### src/rtl/active_list_committer.sv
// Active-list commit/recovery controller: retires a done, fault-free prefix of the
// head entries each cycle and walks the tail back during recovery.
module active_list_committer #(
  parameter int COMMIT_WIDTH = 2,
  parameter int WALK_WIDTH   = 2,
  parameter int ENTRY_NUM    = 64,
  localparam int CNT_W = $clog2(ENTRY_NUM + 1),
  localparam int PH_W  = $clog2(COMMIT_WIDTH + 1),
  localparam int PT_W  = $clog2(WALK_WIDTH + 1),
  localparam int FL_W  = (COMMIT_WIDTH > 1) ? $clog2(COMMIT_WIDTH) : 1
) (
  input  logic                    clk,
  input  logic                    rst,
  input  logic [CNT_W-1:0]        validEntryNum,
  input  logic [COMMIT_WIDTH-1:0] headDone,
  input  logic [COMMIT_WIDTH-1:0] headFault,
  input  logic                    commitStall,
  input  logic                    toRecoveryPhase,
  input  logic [CNT_W-1:0]        recoveryEntryNum,
  output logic [PH_W-1:0]         popHeadNum,
  output logic [COMMIT_WIDTH-1:0] commitLane,
  output logic [PT_W-1:0]         popTailNum,
  output logic                    faultCommit,
  output logic [FL_W-1:0]         faultLane,
  output logic                    recoveryDone,
  output logic                    inRecovery,
  output logic [31:0]             retiredCount
);

  typedef enum logic [1:0] {
    COMMIT     = 2'd0,
    FAULT_WAIT = 2'd1,
    REC_LOAD   = 2'd2,
    REC_WALK   = 2'd3
  } state_t;

  localparam logic [CNT_W-1:0] WW_C = CNT_W'(WALK_WIDTH);

  state_t                  state_q, state_d;
  logic [CNT_W-1:0]        remaining_q, remaining_d;
  logic [31:0]             retired_q;

  logic [COMMIT_WIDTH-1:0] lane;
  logic [PH_W-1:0]         fault_k;
  logic                    prefix_ok;
  logic                    fault;
  logic [FL_W-1:0]         fault_lane;
  logic [PT_W-1:0]         pop_tail;
  logic                    rec_done;

  function automatic logic [PH_W-1:0] popcnt(input logic [COMMIT_WIDTH-1:0] v);
    logic [PH_W-1:0] c;
    c = '0;
    for (int i = 0; i < COMMIT_WIDTH; i++) c = c + PH_W'(v[i]);
    return c;
  endfunction

  always_comb begin
    state_d     = state_q;
    remaining_d = remaining_q;
    lane        = '0;
    fault_k     = '0;
    prefix_ok   = 1'b1;
    fault       = 1'b0;
    fault_lane  = '0;
    pop_tail    = '0;
    rec_done    = 1'b0;
    case (state_q)
      COMMIT: begin
        if (toRecoveryPhase) begin
          state_d = REC_LOAD;
        end else if (!commitStall) begin
          for (int i = 0; i < COMMIT_WIDTH; i++) begin
            prefix_ok = prefix_ok & headDone[i] & ~headFault[i] & (CNT_W'(i) < validEntryNum);
            lane[i]   = prefix_ok;
          end
          // The fault candidate is the first entry that did not retire.
          fault_k = popcnt(lane);
          for (int i = 0; i < COMMIT_WIDTH; i++) begin
            if ((PH_W'(i) == fault_k) && (CNT_W'(i) < validEntryNum) &&
                headDone[i] && headFault[i]) begin
              fault      = 1'b1;
              fault_lane = FL_W'(i);
            end
          end
          if (fault) state_d = FAULT_WAIT;
        end
      end
      FAULT_WAIT: begin
        if (toRecoveryPhase) state_d = REC_LOAD;
      end
      REC_LOAD: begin
        remaining_d = recoveryEntryNum;
        if (recoveryEntryNum == '0) begin
          rec_done = 1'b1;
          state_d  = COMMIT;
        end else begin
          state_d = REC_WALK;
        end
      end
      REC_WALK: begin
        if (remaining_q <= WW_C) begin
          pop_tail    = PT_W'(remaining_q);
          remaining_d = '0;
          rec_done    = 1'b1;
          state_d     = COMMIT;
        end else begin
          pop_tail    = PT_W'(WALK_WIDTH);
          remaining_d = remaining_q - WW_C;
        end
      end
      default: state_d = COMMIT;
    endcase
  end

  // Outputs are squashed during the reset cycle itself.
  assign commitLane   = rst ? '0 : lane;
  assign popHeadNum   = rst ? '0 : popcnt(lane);
  assign popTailNum   = rst ? '0 : pop_tail;
  assign faultCommit  = rst ? 1'b0 : fault;
  assign faultLane    = rst ? '0 : fault_lane;
  assign recoveryDone = rst ? 1'b0 : rec_done;
  assign inRecovery   = rst ? 1'b0 : (state_q != COMMIT);
  assign retiredCount = retired_q;

  always_ff @(posedge clk) begin
    if (rst) begin
      state_q     <= COMMIT;
      remaining_q <= '0;
      retired_q   <= '0;
    end else begin
      state_q     <= state_d;
      remaining_q <= remaining_d;
      retired_q   <= retired_q + 32'(popHeadNum);
    end
  end

endmodule
### config.mk
export PLATFORM = asap7
export DESIGN_NAME = active_list_committer
export DESIGN_NICKNAME = d
export VERILOG_FILES = /design/src/rtl/active_list_committer.sv
export SDC_FILE = /design/constraint.sdc
export NUM_CORES = 1
export LEC_CHECK = 0
export ABC_AREA = 0
export BUFFER_PORTS_ARGS = -buffer_cell BUFx2_ASAP7_75t_R
export CAP_MARGIN = 20
export CORE_ASPECT_RATIO = 0.5
export CORE_MARGIN = 3
export CORE_UTILIZATION = 49
export CORNER = BC
export CTS_CLUSTER_SIZE = 12
export DETAILED_ROUTE_END_ITERATION = 6
export PLACE_DENSITY = 0.78
export SLEW_MARGIN = 20
export SYNTH_ARGS = -nofsm -noshare
export SYNTH_HDL_FRONTEND = slang
export SYNTH_SLANG_ARGS = --single-unit
### constraint.sdc
# times in ps, capacitances in fF
create_clock -name clk -period 330 [get_ports clk]
set_input_delay 49.5 -clock clk [delete_from_list [all_inputs] [get_ports clk]]
set_output_delay 49.5 -clock clk [all_outputs]
set_load 5 [all_outputs]
==> results.yml, run 1 <==
worst_setup_path:
  path_cells: "AND4x1 > AND4x1 > NAND2x1 > FAx1 > INVx1 > OR2x2 > OR5x1 > OR4x1 > XNOR2x1 > AND2x4"
  critPathCaptureType: "register"
  worstPathArrival_ps: 336
  crit_top_cell: "AND4x1"
  cp_top_family: "simple AND/OR/NAND/NOR gates"
  cp.required_ps: 365
  critPathMaxFanout: 8
  cp_num_buf_inv: 1
  path_class: "reg2reg"
  critPathMaxStageDelay_ps: 55
  worstSetupStartpointType: "register"
  crit_slowest_cell: "DFFHQNx1"
synthesis:
  yosys_warnings: 1
  synthCells: 283
  seq_area_frac_synth_pct: 35.3
  synth_cell_types: 32
  syn_area_um2: 33.9
  syn-num-nets: 306
  syn_area_per_cell_um2: 0.120
  ys_ff_latch: 41
cells_and_area:
  fin_nets: 371
  area_delta_synth_final_pct: 18.1
  diodes: 0
  mostFrequentLayoutCells: "BUFx2 (63), INVx1 (50), DFFHQNx1 (41)"
  layout.cells.most_common: "BUFx2"
  drive_gt1_share_pct: 37.1
  final_area_um2: 40.0
route:
  wirelength_m2_um: 251
  m3_length_um: 362
  drtIter0Drc: 68
  vias_per_cell: 6.90
  ant_nets: 0
  drt_pre_antenna_iters: 3
  drc: 0
  wl_per_cell_um: 2.02
  drt_wl_total_um: 785
  via_count: 2677
  wl_m4_um: 97
placed_design:
  placed_cell_area_um2: 39.2
  port_buffers: 63
  place_ws_ps: 5.60
  hpwl_um: 642
  gp_congestion: 0.528
flow_run:
  max_cap_viol_count: 0
die:
  die-area_um2: 211
  die_w_um: 17.8
  dieHeight_um: 11.9
  core_area_um2: 63.3
  start_util_pct: 53.5
  ios: 64
  row_count: 20
worst_hold_path:
  hold_class: "in2reg"
timing:
  fin_crit_sh_pct: 91.1
  min_period_ps: 301
  worst_pin_slew_ps: 71.4
  fin_ws_ps: 29.3
  grt_setup_unrepaired: "false"
  final_max_slew_viol_count: 0
  tns_ps: 0
  hold_viol: 0
  fin_skew_ps: 2.65
  max_freq_mhz: 3330
  max_slew_margin_pct: 77.7
  setup-violations-final: 0
clocking:
  insertion_delay_ps: 42
  htreeDepth: 2
  numCtsBuffers: 5
  clockBufferDepth: 2
  cts.sinks: 41
  clkSlewWorstSetupHoldPaths_ps: 17
  cts_root_buf: "BUFx4"
  cts_tree: "built"
  ctsResizeCount: 0
  postCtsSetupBuffers: 0
  hold_buffers: 0
power_and_ir_drop:
  p_leak_nw: 25.7
  power.density_nw_per_um2: 9130
  total_power_uw: 365
  peakVddDrop_mv: 2.92
global_route:
  grt_first_pass_wirelength_mm: 1.19
  grt_usage_pct: 4.35
  grt_max_degree: 37
  gr-total-overflow: 0
  grt_pass1_vias: 2497
status:
  status: "finished, final reports clean"
[path summary, 6_finish.rpt]
check,startpoint,to,depth (start not counted),slack (ps)
setup / recovery,state_q[0],retiredCount[16],10,29
hold / removal,recoveryEntryNum[4],remaining_q[4],3,23
setup reg to reg,state_q[0],retiredCount[16],10,29
hold reg to reg,retiredCount[27],retiredCount[27],2,48
[kinds of logic after synthesis]
| logic type | synth area share, % |
|---|---|
| and+or+nand+nor | 33.5 |
| buffers and inverters | 9.56 |
| AOI/OAI and AO/OA | 14.8 |
| DFF | 35.3 |
| xor gates and xnor gates | 6.24 |
| adders and majority gates | 0.603 |
[synth_stat cells, drive strengths merged]
cell type,instances,area [um2]
AND2,22,1.98
AND3,18,1.57
AND4,3,0.306
AND5,5,0.583
AO21,9,0.787
AO22,2,0.262
AO221,1,0.146
AO32,3,0.350
AOI21,7,0.816
AOI211,3,0.525
AOI22,1,0.146
BUF,11,0.962
DFFHQN,41,12.0
FA,1,0.204
INV,51,2.27
NAND2,12,1.11
NOR2,13,1.14
NOR3,1,0.160
OA21,9,0.919
OA211,4,0.467
OAI21,5,0.583
OR2,5,0.437
OR3,25,2.19
OR4,15,1.53
OR5,3,0.350
XNOR2,13,2.11
[metrics by stage]
| step | util (%) | hold slack (ps) | instances |
|---|---|---|---|
| 4_1_cts | 63.2 | 21.5 | 388 |
| 6_report | 63.2 | 22.6 | 388 |
| 3_5_place_dp | 61.9 | 47.3 | 381 |
| 3_3_place_gp | 61.9 | 47.5 | 381 |
| 5_1_grt | 63.2 | 22.0 | 388 |
| 2_1_floorplan | - | 45.5 | 283 |
[power by group]
part           internal (mW)  leakage [nW]  switching, mW
clock network         0.0584         0.658         0.0619
registers              0.192          6.75        0.00466
logic                 0.0214          18.3         0.0270
[metal layers]
metal	up-vias	share of wire (%)	GRT usage, %
M7	-	0	0
M6	0	0	0
M5	0	9.3	2.36
M4	52	12	2.34
M3	176	46	8.59
M2	1373	32	8.06
M1	1076	-	-
[cell type report]
cell class                      instances  area (um2)
Sequential cell                        41        12.0
Inverter                               51        2.27
Tap cell                               40        1.17
Clock buffer                            6       0.744
Timing Repair Buffer                   69        5.12
Clock inverter                          1      0.0729
Multi-Input combinational cell        180        18.7
Fill cell                             376        23.3
[state kept, by name, summed over array words and instances (netlist names)]
signal,cells
retiredCount,32
state_q,2
remaining_q,7
[tightest hold or removal path, stage by stage]
cell and delay [ps]:
BUFx2 12, AOI22x1 7, AOI21x1 7
Note: power is estimated with default switching activity, not from simulation.
==> run 2: changes to the inputs <==
--- a/config.mk
+++ b/config.mk
@@ -8,13 +8,15 @@
 export ABC_AREA = 0
 export BUFFER_PORTS_ARGS = -buffer_cell BUFx2_ASAP7_75t_R
 export CAP_MARGIN = 20
+export CELL_PAD_IN_SITES_DETAIL_PLACEMENT = 0
+export CELL_PAD_IN_SITES_GLOBAL_PLACEMENT = 1
 export CORE_ASPECT_RATIO = 0.5
 export CORE_MARGIN = 3
-export CORE_UTILIZATION = 49
+export CORE_UTILIZATION = 37
 export CORNER = BC
 export CTS_CLUSTER_SIZE = 12
 export DETAILED_ROUTE_END_ITERATION = 6
-export PLACE_DENSITY = 0.78
+export PLACE_DENSITY_LB_ADDON = 0.1
 export SLEW_MARGIN = 20
 export SYNTH_ARGS = -nofsm -noshare
 export SYNTH_HDL_FRONTEND = slang
==> run 2 against run 1 <==
Maximum frequency rose by 1.3%. Register-to-register slack improved by 4 ps. Hold slack got worse by 0.17 ps. Final area rose by 1.6%.
==> results.yml, run 2 (synthesized netlist as in run 1, its figures left out) <==
power_and_ir_drop:
  power.density_nw_per_um2: 9800
  p_leak_nw: 26.2
  peakVddDrop_mv: 2.42
cells_and_area:
  utilization_pct: 46.5
  fin_nets: 372
  multi_input_area_um2: 18.7
  instances_no_fill: 398
  area_delta_synth_final_pct: 20.0
  fill_cells: 486
  diodes: 0
  largest_reg_flops: 32
  drive_gt1_share_pct: 37.4
  mostFrequentLayoutCells: "BUFx2 (63), INVx1 (50), DFFHQNx1 (41)"
  regArea_um2: 12.0
  layout.cells.most_common: "BUFx2"
clocking:
  cts.sinks: 41
  postCtsSetupBuffers: 0
  htreeDepth: 2
  insertion_delay_ps: 43
  numCtsBuffers: 5
  clkSlewWorstSetupHoldPaths_ps: 19
  cts_tree: "built"
  clockBufferDepth: 2
  hold_buffers: 0
  ctsResizeCount: 0
  cts_root_buf: "BUFx4"
die:
  die_w_um: 19.5
  core_area_um2: 87.5
  start_util_pct: 38.7
  row_count: 24
  die-area_um2: 249
  dieHeight_um: 12.8
  ios: 64
timing:
  fin_ws_ps: 33.3
  setup-violations-final: 0
  final_max_slew_viol_count: 0
  hold_viol: 0
  timing.hold.ws_ps: 22.4
  fin_crit_sh_pct: 89.9
  min_period_ps: 297
  max_freq_mhz: 3370
  fin_skew_ps: 3.26
  tns_ps: 0
  grt_setup_unrepaired: "false"
  max_slew_margin_pct: 75.0
  worst_pin_slew_ps: 79.9
worst_setup_path:
  cp.required_ps: 367
  critPathMaxStageDelay_ps: 55
  crit_top_cell: "AND4x1"
  worstSetupStartpointType: "register"
  path_cells: "AND4x1 > AND4x1 > NAND2x1 > FAx1 > INVx1 > OR2x2 > OR5x1 > OR4x1 > XNOR2x1 > AND2x4"
  path_class: "reg2reg"
  cp_top_family: "simple AND/OR/NAND/NOR gates"
  critPathCaptureType: "register"
  cp_num_buf_inv: 1
  critPathMaxFanout: 8
  crit_slowest_cell: "DFFHQNx1"
  worstPathArrival_ps: 333
global_route:
  grt_usage_pct: 3.97
  gr-total-overflow: 0
  grt_first_pass_wirelength_mm: 1.28
  grt_max_degree: 37
  grt_pass1_vias: 2532
worst_hold_path:
  hold_class: "in2reg"
flow_run:
  max_cap_viol_count: 0
route:
  wl_per_cell_um: 2.06
  drc: 0
  via_count: 2560
  drtIter0Drc: 31
  wirelength_m2_um: 321
  wl_m4_um: 119
  drt_wl_total_um: 818
  ant_nets: 0
  vias_per_cell: 6.43
  drt_pre_antenna_iters: 3
  m3_length_um: 349
status:
  status: "finished, final reports clean"
placed_design:
  dp_cells: 390
  gp_congestion: 0.500
  port_buffers: 63
  hpwl_um: 671
  place_ws_ps: 6.32
[run 2: path summary, 6_finish.rpt]
| path | startpoint | endpoint | slack (ps) | depth (start not counted) |
|---|---|---|---|---|
| setup reg to reg | state_q[0] | retiredCount[16] | 33 | 10 |
| setup / recovery | state_q[0] | retiredCount[16] | 33 | 10 |
| hold / removal | recoveryEntryNum[4] | remaining_q[4] | 22 | 3 |
| hold reg to reg | retiredCount[27] | retiredCount[27] | 48 | 2 |
[run 2: layout make-up]
cell class                 instances  share of cell area, %
tap                               48                   3.44
clock buffer                       7                   2.62
multi-input combinational        180                   45.9
clock inverter                     1                  0.179
timing repair buffer              70                   12.8
inverter                          51                   5.60
sequential                        41                   29.4
[run 2: power breakdown]
part           leakage [nW]  internal [mW]  switching, mW  total [mW]
logic                  18.5         0.0214         0.0271      0.0485
clock network         0.973         0.0855         0.0683       0.154
registers              6.75          0.192        0.00467       0.196
total                  26.2          0.298          0.100       0.399
[run 2: through the flow]
stage          cell area, um2  power (mW)
6_report                 40.6       0.399
5_1_grt                  40.6       0.408
4_1_cts                  40.6       0.401
3_5_place_dp             39.5       0.252
3_3_place_gp             39.5       0.252
2_1_floorplan            33.9       0.240
[run 2: worst min-delay path: stages]
cell	delay, ps
BUFx2	12
AOI22x1	8
AOI21x1	7
[run 2: per-layer routing]
metal  global-route usage, %  share of wire (%)  vias up
M2                      8.09                 39     1337
M6                         0                  0        0
M5                     0.967                3.3        0
M7                         0                  0        -
M3                      7.02                 43      108
M4                      3.40                 15       37
M1                         -                  -     1078
